[config.mk]
export PLATFORM = asap7
export DESIGN_NAME = pipeline_fetch_queue
export DESIGN_NICKNAME = d
export VERILOG_FILES = /design/src/rtl/pipeline_fetch_queue.sv
export SDC_FILE = /design/constraint.sdc
export NUM_CORES = 1
export LEC_CHECK = 0
export BUFFER_PORTS_ARGS = -buffer_cell BUFx2_ASAP7_75t_R
export CAP_MARGIN = 15
export CORE_AREA = 2 2 14.4 14.6
export CORNER = BC
export CTS_BUF_LIST = BUFx8_ASAP7_75t_R
export DETAILED_ROUTE_END_ITERATION = 12
export DIE_AREA = 0 0 16.4 16.6
export GPL_TIMING_DRIVEN = 0
export PLACE_DENSITY_LB_ADDON = 0.05
export REMOVE_ABC_BUFFERS = 1
export SLEW_MARGIN = 30
export SYNTH_ARGS = -nofsm -noshare
export SYNTH_HDL_FRONTEND = slang
export SYNTH_SLANG_ARGS = --single-unit
[constraint.sdc]
# times in ps, capacitances in fF
create_clock -name ClockIn -period 190 [get_ports ClockIn]
set_clock_uncertainty 10 [all_clocks]
set_input_delay 9.5 -clock ClockIn [delete_from_list [all_inputs] [get_ports ClockIn]]
set_output_delay 9.5 -clock ClockIn [all_outputs]
set_load 0.5 [all_outputs]
[src/rtl/pipeline_fetch_queue.sv]
// Stage-0 fetch with prefetch queue: MEMDATA->PipeOut in 1 clk (bypass) or 1 clk after reaching the head.
// Stall holds PipeOut while the queue keeps filling; fetch and PCRA strobes stop when full with no pop.

module syncFifo #(
  parameter int WIDTH = 8,
  parameter int DEPTH = 4
) (
  input  logic                       clk,
  input  logic                       rst,
  input  logic                       clr,
  input  logic                       push,
  input  logic                       pop,
  input  logic [WIDTH-1:0]           wrDat,
  output logic [WIDTH-1:0]           rdDat,
  output logic [$clog2(DEPTH+1)-1:0] count,
  output logic                       full,
  output logic                       empty
);
  localparam int PW = $clog2(DEPTH);
  localparam int CW = $clog2(DEPTH+1);
  localparam logic [CW-1:0] DepthCnt = CW'(DEPTH);

  logic [WIDTH-1:0] mem [DEPTH];
  logic [PW-1:0]    wrPtr;
  logic [PW-1:0]    rdPtr;

  // Pointers wrap naturally because DEPTH is a power of two.
  always_ff @(posedge clk) begin
    if (rst || clr) begin
      wrPtr <= '0;
      rdPtr <= '0;
      count <= '0;
    end else begin
      if (push) wrPtr <= wrPtr + PW'(1);
      if (pop)  rdPtr <= rdPtr + PW'(1);
      case ({push, pop})
        2'b10:   count <= count + CW'(1);
        2'b01:   count <= count - CW'(1);
        default: count <= count;
      endcase
    end
  end

  always_ff @(posedge clk) begin
    if (push && !rst && !clr) mem[wrPtr] <= wrDat;
  end

  assign rdDat = mem[rdPtr];
  assign full  = (count == DepthCnt);
  assign empty = (count == '0);

  assert property (@(posedge clk) disable iff (rst || clr) !(push && full && !pop));
  assert property (@(posedge clk) disable iff (rst || clr) !(pop && empty));
  assert property (@(posedge clk) disable iff (rst) count <= DepthCnt);

endmodule

module pipeline_fetch_queue #(
  parameter int                    DATA_WIDTH = 8,
  parameter int                    DEPTH      = 4,
  parameter logic [DATA_WIDTH-1:0] NOP_VALUE  = '0
) (
  input  logic                       ClockIn,
  input  logic                       Reset,
  input  logic                       BusRequest,
  input  logic                       FetchSurpress,
  input  logic                       Stall,
  input  logic                       Flush,
  input  logic [DATA_WIDTH-1:0]      MEMDATA,
  input  logic                       Flags_5_PCRA_Flip,
  output logic [DATA_WIDTH-1:0]      PipeOut,
  output logic                       PipeValid,
  output logic                       Pipe0Out_0_IncPCRA0,
  output logic                       Pipe0Out_1_IncPCRA1,
  output logic [$clog2(DEPTH+1)-1:0] Count,
  output logic                       Full,
  output logic                       Empty
);
  logic                  advance;
  logic                  popEn;
  logic                  fetchEn;
  logic                  bypassEn;
  logic                  pushEn;
  logic [DATA_WIDTH-1:0] headDat;
  logic [DATA_WIDTH-1:0] pipeNext;
  logic                  validNext;

  assign advance  = !Stall;
  assign popEn    = advance && !FetchSurpress && !Empty;
  // A full queue can still accept a byte when the head leaves in the same cycle.
  assign fetchEn  = !Reset && !BusRequest && !Flush && (!Full || popEn);
  assign bypassEn = advance && !FetchSurpress && Empty && fetchEn;
  assign pushEn   = fetchEn && !bypassEn;

  assign Pipe0Out_0_IncPCRA0 = fetchEn && !Flags_5_PCRA_Flip;
  assign Pipe0Out_1_IncPCRA1 = fetchEn &&  Flags_5_PCRA_Flip;

  syncFifo #(
    .WIDTH (DATA_WIDTH),
    .DEPTH (DEPTH)
  ) queue (
    .clk   (ClockIn),
    .rst   (Reset),
    .clr   (Flush),
    .push  (pushEn),
    .pop   (popEn),
    .wrDat (MEMDATA),
    .rdDat (headDat),
    .count (Count),
    .full  (Full),
    .empty (Empty)
  );

  always_comb begin
    pipeNext  = PipeOut;
    validNext = PipeValid;
    if (Reset || Flush) begin
      pipeNext  = NOP_VALUE;
      validNext = 1'b0;
    end else if (advance) begin
      if (popEn) begin
        pipeNext  = headDat;
        validNext = 1'b1;
      end else if (bypassEn) begin
        pipeNext  = MEMDATA;
        validNext = 1'b1;
      end else begin
        pipeNext  = NOP_VALUE;
        validNext = 1'b0;
      end
    end
  end

  always_ff @(posedge ClockIn) begin
    PipeOut   <= pipeNext;
    PipeValid <= validNext;
  end

endmodule

-- Word level (Yosys, flattened, before mapping)
Memory sizes are Yosys's and may differ from the RTL's. A register that Yosys moved wholly into a read port is not among the register bits.
Cells that the tools add are included.
Widths: inputs -> output; s select.
- add/sub/neg operators: 4
- eq/ne operators: 3
- multiplexer cells: 9
- reductions and logical operators: 25
- operator list (kind ; count):
    $mux 8 ; 2
    $logic_and 1x1->1 ; 12
    $logic_not 1->1 ; 9
    $pmux 3 s2 ; 1
    $add 2x1->2 const B ; 2
    $mux 1 ; 4
    $mux 2 ; 2
    $add 3x1->3 const B ; 1
    $eq 3x3->1 const B ; 1
    $logic_not 3->1 ; 1
    $sub 3x1->3 const B ; 1
    $eq 2x1->1 const B ; 1
    $eq 2x2->1 const B ; 1
    $logic_or 1x1->1 ; 2
    $reduce_bool 2->1 ; 1
- register bits after elaboration: 16
- RAM bits: 32
- bits of input ports: 15
- output and inout bits: 16
- logic and storage cells: 47
- memories kept: 1
- memory list (memory ; depth ; bits a word ; read ports ; clocked after memory_dff ; write ports ; line ; source):
    queue.mem ; 4 ; 8 ; 1 ; 1 ; 1 ; 23 ; logic [WIDTH-1:0] mem [DEPTH];

-- Logic depth before layout (Yosys ltp)
Gate-level depths: netlist of the first run.
- depth after elaboration: 12
- mapped depth: 7
- depth with buffers taken out: 4

-- Cells and area by module
Synthesis of the first run repeated with hierarchy kept, for this count alone.
- cell total of the unflattened synthesis: 283
- area total of the unflattened synthesis: 36.129 µm²
- modules (own cells, without submodules) (module ; instances ; cells an instance ; area each (µm²) ; sequential area each (µm²)):
    syncFifo ; 1 ; 216 ; 28.008 ; 11.956
    pipeline_fetch_queue ; 1 ; 67 ; 8.121 ; 2.624

-- Worst setup path before layout of the first run
Ideal clock, no wire load.
- kind: register to register
- start point: reg queue.count[1]
- end point: mem queue.mem[1][0]
- setup time: 15.1 ps
- data arrival time: 173.9 ps
- data required time: 164.9 ps
- slack: -9.0 ps
- stages on the path, launching flop included: 7
- buffers on the path: 2
- clock period less this slack: 199.0 ps
- cells stage by stage: DFFHQNx1 > BUFx6f > AND3x4 > BUFx12f > AOI211x1 > NAND2x2 > AO21x2
- cells in the longest elaborated chain, start to end: 12
- ends and longest elaborated chain (what ; line ; source):
    start: declaration ; 15 ; output logic [$clog2(DEPTH+1)-1:0] count,
    start signal: assignment ; 37 ; 2'b10: count <= count + CW'(1);
    start signal: assignment ; 38 ; 2'b01: count <= count - CW'(1);
    start signal: assignment ; 39 ; default: count <= count;
    $logic_not 3->1 (*) ; 50 ; assign empty = (count == '0);
    named net Empty ; 77 ; output logic Empty
    $logic_not 1->1 ; 89 ; assign popEn = advance && !FetchSurpress && !Empty;
    $logic_and 1x1->1 ; 89 ;
    $logic_or 1x1->1 ; 91 ; assign fetchEn = !Reset && !BusRequest && !Flush && (!Full || popEn);
    $logic_and 1x1->1 ; 91 ;
    $logic_and 1x1->1 ; 92 ; assign bypassEn = advance && !FetchSurpress && Empty && fetchEn;
    $logic_not 1->1 ; 93 ; assign pushEn = fetchEn && !bypassEn;
    $logic_and 1x1->1 (*) ; 93 ;
    $logic_and 1x1->1 (*) (2 in a row) ; 45 ; if (push && !rst && !clr) mem[wrPtr] <= wrDat;
    $mux 1 (*) ; 45 ;
    $mux 1 (implied by the code) (*) ; 45 ;
    end: declaration ; 23 ;
Mark *: on every way through the listed nets, which the timed path passes. The rest lies on a longest branch.

==> key figures, run 1 <==
Clock network
  – Reg clk slew, reported paths: 14 ps
  – Worst skew pair latency: 39 ps
  – TritonCTS clock tree: done
  – CTS root buf: BUFx8
  – Max Buffers Root-to-Sink: 2
  – Total CTS buffers: 5
  – CTS sink cnt: 50
  – CTS H-tree lvls: 2

Cells and area
  – Most common cell after layout, fill and taps aside: INVx1
  – Final Net Count: 355
  – Diodes inserted: 0
  – Highest-count cells in the layout ignoring fill and taps: INVx1 (48), DFFHQNx1 (46), BUFx2 (39)
  – Layout area overhead: 17.1%
  – Share of layout cells above drive strength 1: 45.2%
  – Filler cells: 749
  – Final core utilization: 28.6%

Worst setup path
  – Data arrival time of the worst path: 208 ps
  – CP Data Required Time: 212 ps
  – Critical-path maximum fanout: 32
  – CP Launch Type: flip-flop
  – Crit-path slowest cell: DFFHQNx3
  – CP cell instances: NAND2x1, OA211x2, OA21x2, OA211x2
  – Slowest stage delay, CP: 82 ps
  – Element type at the critical path end: flip-flop
  – Setup CP Type: flip-flop to flip-flop
  – Cell mode on critical path: OA211x2

Floorplanning
  – Cell Rows: 46
  – Initial core utilization: 24.4%
  – Core ar.: 153 um2
  – Die Y: 16.6 um
  – Die Wd: 16.4 um
  – Num ports: 31
  – Die ar.: 272 um2

Global routing
  – Vias in the first global route: 2376
  – GRT Util Overall: 4.35%
  – Total gr overflow: 0
  – Largest net degree at the start of global routing: 33
  – First-pass GRT wire length: 1440 um

STA
  – Crit share post-route: 98.0%
  – Fin. max-slew vios: 0
  – Min cycle time layout: 186 ps
  – Slew @ Worst Pin: 89.7 ps
  – Rel. slew slack: 72.0%
  – FMAX: 5.37 GHz
  – RSZ-0062 raised after global routing: yes
  – Hold Violations, Final: 0
  – Hold_ws: 1.05 ps
  – Setup violators final: 0

Detailed routing
  – Vias/cell: 6.26
  – Number of routed nets with antenna violations: 0
  – Drt pass-1 iters: 3
  – WL per Instance: 2.27 um
  – Remaining DRCs: 0
  – DR vias: 2709
  – Drt initial violations: 74
  – Post-Route WL: 981 um

Placement
  – Input/output buffers: 30
  – HPWL after DPL: 614 um
  – RD Place Congestion: 0.520

Synthesis
  – Mapped Cells: 302
  – Dominant cell type by area after synthesis: DFFHQNx1
  – Mapped Area: 37.4 um2
  – Top cell type's share of synthesized area: 39.0%
  – Netlist cell types: 27
  – Ys Warns: 1
  – Avg Inst Size Synth: 0.124 um2
  – Number of synthesized register bits: 50
  – Synth Flop Type: DFFHQNx1
  – Seq/Total Area, Yosys: 39.0%
  – Top cells by area, synth: DFFHQNx1 (39%), OA211x2 (8.4%), OA21x2 (7.7%)
  – Ys async rst share: 0%

Hold path
  – Hold Path Class: input pin to flip-flop

Power and ir drop
  – Tot Pwr: 0.883 mW
  – Leak: 28.2 nW
  – Power per cell area: 20200 nW/um2
  – Maximum vdd drop: 5540 uV

Status
  – Status: finished clean

Run
  – Number of max-cap violations: 0
layout make-up:
type                    count  area [um2]  area share, %
multi-input cells         186        19.3           44.2
flip-flops and latches     50        14.7           33.5
clock buffers               6        1.05           2.40
clock inverters             2       0.102          0.233
repair buffers             49        3.78           8.64
well taps                  92        2.68           6.14
inverters                  48        2.11           4.83
worst max-delay path: cells and delay by family (launching register included):
kind / cells / cell delay, ps
AND/OR/NAND/NOR: 1 / 18
AO/OA/AOI/OAI: 3 / 58
flip-flops: 1 / 82
path summary, 6_finish.rpt:
path	from	end	slack, ps	cells past startpoint
setup / recovery	flip-flop	PipeOut[6]	4	4
hold / removal	MEMDATA[2]	queue.mem[1][2]	1	4
setup reg to reg	flip-flop	PipeOut[6]	4	4
hold reg to reg	queue.mem[3][5]	queue.mem[3][5]	36	2
sequential cells by signal (all words and copies together), names as in the netlist, named ones only:
| register | cells |
|---|---|
| queue.wrPtr | 2 |
| PipeOut | 8 |
| queue.mem | 32 |
| queue.rdPtr | 2 |
| PipeValid | 1 |
| queue.count | 3 |
per-stage QoR:
step	TNS, ps	area (um2)	setup slack (ps)	cells
2_1_floorplan	-328	35.4	-15.1	282
3_3_place_gp	-2197	40.2	-70.5	404
3_5_place_dp	-2118	40.2	-68.2	404
4_1_cts	0	43.5	1.58	431
5_1_grt	-0.291	43.7	-0.291	433
6_report	0	43.7	3.86	433
synthesized netlist by cell type (all sizes together), types with 3 or more instances:
master   n
AND2     4
AND3    21
AND4     3
AO21    30
BUF     20
DFFHQN  50
INV     48
NAND2   30
NOR2     7
OA21    28
OA211   27
OR3     21
power breakdown:
| group | leakage, nW | switching [mW] | internal (mW) |
|---|---|---|---|
| Clock | 0.962 | 0.140 | 0.146 |
| Sequential | 8.28 | 0.0176 | 0.437 |
| Combinational | 19.0 | 0.0618 | 0.0793 |
| Total | 28.2 | 0.220 | 0.663 |
kinds of logic (layout without fill, tap and decap cells):
family          after synthesis  after routing  share of synthesized area, %
compound gates               91             93                          26.5
simple gates                 90             90                          22.2
buf+inv                      68            105                          11.0
flops                        50             50                          39.0
xor+xnor                      3              3                          1.29
routing by layer:
layer	GRT usage, %	vias up	wire length (um)
M7	0	-	0
M6	0	0	0
M5	1.32	0	33
M4	1.59	24	59
M3	7.86	108	445
M2	10.4	1486	442
M1	-	1091	-
what timing repair did:
action                                  4_1_cts  5_1_grt
hold buffers                                  9        0
gates resized for setup                       9        3
hold endpoints to repair                     37        0
endpoints found under the setup margin       42       23
setup buffers                                 8        2
cloned                                        2        0
pin swaps                                     1        1
Note: power is estimated with default switching activity, not from simulation.
==> run 2, diff against run 1 <==
PLACE_DENSITY_LB_ADDON = 0.3   (was 0.05)
clock period = 220 ps   (was 190 ps; I/O delays follow)
==> run 2 against run 1 <==
Critical path depth did not move. Via count fell by 2.3%. Sequential share of layout area rose by 0.42 points. Global-route usage fell by 0.56 points. Clock-buffer cell count rose by 2. Largest power group unchanged. Total power fell by 10%. Non-clock buffer count fell by 8. Worst setup slack improved by 7.4 ps.
==> key figures, run 2 (synthesis results as in run 1) <==
Placement
  – RD Place Congestion: 0.532
  – Placed cells: 404
  – HPWL after DPL: 530 um
  – Input/output buffers: 30

Worst setup path
  – Element type at the critical path end: flip-flop
  – Crit path to: queue.mem[3][2]
  – Flop-to-flop setup slack: 11 ps
  – FF-to-FF End: queue.mem[3][2]
  – R2R depth: 4
  – CP Launch Type: flip-flop
  – CP Launch Point: queue.count[2]
  – Crit Reg-Reg Startpoint: queue.count[2]
  – Critical-path maximum fanout: 11
  – CP Data Required Time: 240 ps
  – Data arrival time of the worst path: 229 ps
  – Setup CP Type: flip-flop to flip-flop

STA
  – FMAX: 4.79 GHz
  – RSZ-0062 raised after global routing: no
  – Fin. max-slew vios: 0
  – Crit share post-route: 94.9%
  – Setup violators final: 0
  – Hold_ws: 2.22 ps
  – Rel. slew slack: 63.2%
  – Min cycle time layout: 209 ps
  – Slew @ Worst Pin: 118 ps
  – Hold Violations, Final: 0

Cells and area
  – Biggest register: queue.mem
  – Post-Layout Cell Count: 425
  – Share of layout cells above drive strength 1: 42.6%
  – Top flop regs: queue.mem (32), PipeOut (8), queue.count (3)
  – Highest-count cells in the layout ignoring fill and taps: DFFHQNx1 (47), INVx1 (47), BUFx2 (38)
  – Diodes inserted: 0
  – Filler cells: 712
  – Final core utilization: 28.2%
  – Largest register FFs: 32
  – Final Net Count: 347
  – Layout area overhead: 15.4%

Detailed routing
  – Post-Route WL: 881 um
  – Remaining DRCs: 0
  – WL per Instance: 2.07 um
  – Drt initial violations: 75
  – DR vias: 2648
  – Number of routed nets with antenna violations: 0
  – Drt pass-1 iters: 3
  – Vias/cell: 6.23

Clock network
  – TritonCTS clock tree: done
  – CTS sink cnt: 50
  – CTS root buf: BUFx8
  – Reg clk slew, reported paths: 14 ps
  – Worst skew pair latency: 37 ps
  – Max Buffers Root-to-Sink: 2
  – CTS H-tree lvls: 2
  – Total CTS buffers: 5

Global routing
  – GRT Util Overall: 3.79%
  – Vias in the first global route: 2377
  – First-pass GRT wire length: 1290 um
  – Largest net degree at the start of global routing: 33
  – Total gr overflow: 0

Floorplanning
  – Initial core utilization: 24.4%
  – Core ar.: 153 um2
  – Num ports: 31
  – Die Y: 16.6 um
  – Die ar.: 272 um2
  – Cell Rows: 46
  – Die Wd: 16.4 um

Run
  – Number of max-cap violations: 0

Power and ir drop
  – Maximum vdd drop: 5160 uV
  – Leak: 27.1 nW
  – Power per cell area: 18300 nW/um2

Status
  – Status: finished clean

Hold path
  – Hold Path Class: input pin to flip-flop
==> run 2: cell count changes in the layout (fill, tap and decap cells not counted), sizes merged <==
cell and delta:
BUF -6, INV -2
==> run 2: per-stage QoR <==
| step | setup TNS (ps) | instance area [um2] | worst slack (ps) | total power [mW] |
|---|---|---|---|---|
| after detailed placement | -846 | 40.2 | -31.9 | 0.515 |
| after floorplan | 0 | 35.4 | 14.9 | 0.490 |
| after global routing | 0 | 43.1 | 4.73 | 0.811 |
| after CTS | 0 | 42.6 | 3.57 | 0.793 |
| final | 0 | 43.1 | 11.3 | 0.791 |
| after global placement | -860 | 40.2 | -32.9 | 0.515 |
==> run 2: how the worst min path moves through the flow <==
stage / startpoint / slack (ps) / depth (start not counted) / to
after floorplan: MEMDATA[0] / 14 / 2 / queue.mem[1][0]
after global placement: MEMDATA[1] / 31 / 3 / queue.mem[1][1]
after detailed placement: MEMDATA[5] / 31 / 3 / queue.mem[2][5]
after CTS: MEMDATA[1] / 2 / 4 / queue.mem[1][1]
after global routing: MEMDATA[5] / 3 / 4 / queue.mem[2][5]
final: MEMDATA[7] / 2 / 4 / queue.mem[1][7]
==> run 2: cell type report <==
type / instances / area [um2] / area share [%]
Tap cell: 92 / 2.68 / 6.22
Multi-Input combinational cell: 186 / 19.2 / 44.7
Timing Repair Buffer: 41 / 3.03 / 7.04
Sequential cell: 50 / 14.6 / 33.9
Inverter: 48 / 2.11 / 4.91
Clock buffer: 8 / 1.40 / 3.25
==> run 2: critical path, stage by stage, from the launching register on <==
cell      delay [ps]
DFFHQNx2          58
AND3x4            35
AO21x1            43
NOR2x2            27
OA21x2            22
==> run 2: repair_timing <==
action | 4_1_cts | 5_1_grt
resized for setup | 3 | 3
cloned | 1 | 1
pin swaps | 1 | 1
setup endpoints to repair | 22 | 18
setup buffers | 2 | 1
hold endpoints to repair | 32 | 0
hold buffers | 8 | 0
==> run 2: layer usage <==
| layer | GRT usage [%] | vias to the layer above | routed length (um) |
|---|---|---|---|
| M7 | 0 | - | 0 |
| M6 | 0 | 0 | 0 |
| M5 | 1.36 | 0 | 29 |
| M4 | 0.917 | 26 | 53 |
| M3 | 7.55 | 124 | 436 |
| M2 | 8.47 | 1423 | 361 |
| M1 | - | 1075 | - |
==> run 2: where the power goes <==
group / switching [mW] / total, mW / internal (mW)
Sequential: 0.0155 / 0.393 / 0.378
Clock: 0.116 / 0.280 / 0.164
Combinational: 0.0515 / 0.117 / 0.0659
Total: 0.183 / 0.791 / 0.608
==> run 3, diff against run 2 <==
CELL_PAD_IN_SITES_DETAIL_PLACEMENT = 2   (was default)
CELL_PAD_IN_SITES_GLOBAL_PLACEMENT = 2   (was default)
RECOVER_POWER = 50   (was default)
SKIP_LAST_GASP = 1   (was default)
==> run 3 against run 2 <==
Utilization shrank 0.41 points. Fmax shrank 2.2%. Critical endpoint is now Pipe0Out_0_IncPCRA0. Via count shrank 1.1%. Sequential cell count is the same. Combinational power is essentially flat. Global-route usage grew 0.36 points. Non-clock buffer count shrank 1. Sequential power is essentially flat. Cell area shrank 1.5%. Largest power group unchanged. Routed wire length grew 5.3%. First-iteration DRC count shrank 43%. Clock-buffer cell count shrank 3.
==> key figures, run 3 (synthesis results as in run 1) <==
Detailed routing
  – Number of routed nets with antenna violations: 0
  – Vias/cell: 6.19
  – Post-Route WL: 928 um
  – Drt pass-1 iters: 3
  – Remaining DRCs: 0
  – Drt initial violations: 43
  – WL per Instance: 2.19 um
  – DR vias: 2619

Worst setup path
  – Crit Reg-Reg Startpoint: queue.count[2]
  – CP Data Required Time: 199 ps
  – Critical-path maximum fanout: 11
  – Slowest stage delay, CP: 57 ps
  – Crit-path slowest cell: DFFHQNx1
  – Flop-to-flop setup slack: 8 ps
  – Data arrival time of the worst path: 192 ps
  – Delay-heaviest family, CP: flip-flops
  – CP bufs+invs: 2
  – Element type at the critical path end: output pin
  – CP cell instances: INVx1, AO31x2, NOR2x1, BUFx2
  – Setup CP Type: flip-flop to output pin
  – R2R depth: 4
  – FF-to-FF End: queue.mem[0][0]
  – CP Launch Point: queue.count[2]
  – Crit path to: Pipe0Out_0_IncPCRA0
  – Critical Path Stages: 4
  – CP Launch Type: flip-flop

Global routing
  – Largest net degree at the start of global routing: 33
  – Vias in the first global route: 2687
  – Total gr overflow: 0
  – GRT Util Overall: 4.14%
  – First-pass GRT wire length: 1430 um

STA
  – FMAX: 4.68 GHz
  – RSZ-0062 raised after global routing: yes
  – Slew @ Worst Pin: 124 ps
  – Worst setup margin: 6.51 ps
  – Hold Violations, Final: 0
  – Crit share post-route: 97.0%
  – Fin. max-slew vios: 0
  – Setup violators final: 0
  – Rel. slew slack: 61.3%
  – Min cycle time layout: 213 ps

Cells and area
  – Most common cell after layout, fill and taps aside: INVx1
  – Layout area overhead: 13.7%
  – Final core utilization: 27.8%
  – Diodes inserted: 0
  – Largest register FFs: 32
  – Highest-count cells in the layout ignoring fill and taps: INVx1 (50), DFFHQNx1 (48), BUFx2 (39)
  – Share of layout cells above drive strength 1: 40.8%
  – Top flop regs: queue.mem (32), PipeOut (8), queue.count (3)
  – Biggest register: queue.mem
  – Final instance area: 42.5 um2
  – Final Net Count: 346

Clock network
  – CTS H-tree lvls: 2
  – Reg clk slew, reported paths: 14 ps
  – TritonCTS clock tree: done
  – Worst skew pair latency: 38 ps
  – Max Buffers Root-to-Sink: 2
  – CTS sink cnt: 50
  – Total CTS buffers: 5
  – CTS root buf: BUFx8

Run
  – Number of max-cap violations: 0

Power and ir drop
  – Power per cell area: 17200 nW/um2
  – Leak: 26.4 nW
  – Maximum vdd drop: 3000 uV

Floorplanning
  – Die Y: 16.6 um
  – Core ar.: 153 um2
  – Initial core utilization: 24.4%
  – Die ar.: 272 um2
  – Die Wd: 16.4 um
  – Cell Rows: 46
  – Num ports: 31

Placement
  – Dpl ws: -35.8 ps
  – RD Place Congestion: 0.512
  – Input/output buffers: 30
  – Area after DPL: 40.2 um2
  – HPWL after DPL: 607 um

Hold path
  – Hold Path Depth: 4
  – Hold Path Class: input pin to flip-flop

Status
  – Status: finished clean
[run 3: cell count changes in the layout (fill, tap and decap cells not counted), sizes merged]
cell  previous run  this run
BUF             49        45
INV             48        50
[run 3: final cells by class]
cell class                      count  area [um2]
Clock buffer                        5       0.875
Clock inverter                      2      0.0875
Fill cell                         820         110
Inverter                           48        2.10
Multi-Input combinational cell    186        19.2
Sequential cell                    50        14.6
Tap cell                           92        2.68
Timing Repair Buffer               40        2.93
[run 3: power breakdown]
| group | leakage, nW | switching [mW] | total, mW | internal [mW] |
|---|---|---|---|---|
| logic | 17.5 | 0.0521 | 0.118 | 0.0654 |
| registers | 8.14 | 0.0155 | 0.394 | 0.378 |
| clock network | 0.794 | 0.113 | 0.219 | 0.106 |
| total | 26.4 | 0.181 | 0.730 | 0.549 |
[run 3: routing by layer]
layer / wire, um / GRT usage [%] / up-vias
M7: 0 / 0 / -
M6: 0 / 0 / 0
M5: 27 / 1.23 / 0
M4: 30 / 0.859 / 28
M3: 463 / 8.53 / 65
M2: 407 / 9.30 / 1454
M1: - / - / 1072
[run 3: through the flow]
step | power (mW) | std cells | setup TNS, ps | hold WS (ps)
6_report | 0.730 | 423 | 0 | 2.81
5_1_grt | 0.751 | 423 | -3.41 | 2.51
4_1_cts | 0.735 | 422 | -8.10 | 2.23
3_5_place_dp | 0.517 | 404 | -764 | 32.0
3_3_place_gp | 0.516 | 404 | -720 | 31.8
2_1_floorplan | 0.490 | 282 | 0 | 13.7
[run 3: worst reg2reg max path: cells and delay by family, from the launching register on]
family / cells / stage delay [ps]
AND/OR/NAND/NOR: 2 / 75
AO/OA/AOI/OAI: 2 / 64
flip-flops: 1 / 57
[run 3: what timing repair did]
action / in CTS / in global routing
endpoints found under the hold margin: 32 / 0
gates cloned: 1 / 1
gates resized for setup: 2 / 1
hold buffers: 8 / 0
setup buffers: 2 / 0
pin swaps: 0 / 1
endpoints found under the setup margin: 25 / 17
[run 3: worst min-delay path by stage]
| stage | from | endpoint | slack (ps) |
|---|---|---|---|
| 4_1_cts | MEMDATA[1] | queue.mem[1][1] | 2 |
| 5_1_grt | MEMDATA[6] | queue.mem[1][6] | 3 |
| 6_report | MEMDATA[5] | queue.mem[1][5] | 3 |
| 3_3_place_gp | MEMDATA[1] | queue.mem[1][1] | 32 |
| 3_5_place_dp | MEMDATA[1] | queue.mem[1][1] | 32 |
| 2_1_floorplan | MEMDATA[0] | queue.mem[1][0] | 14 |
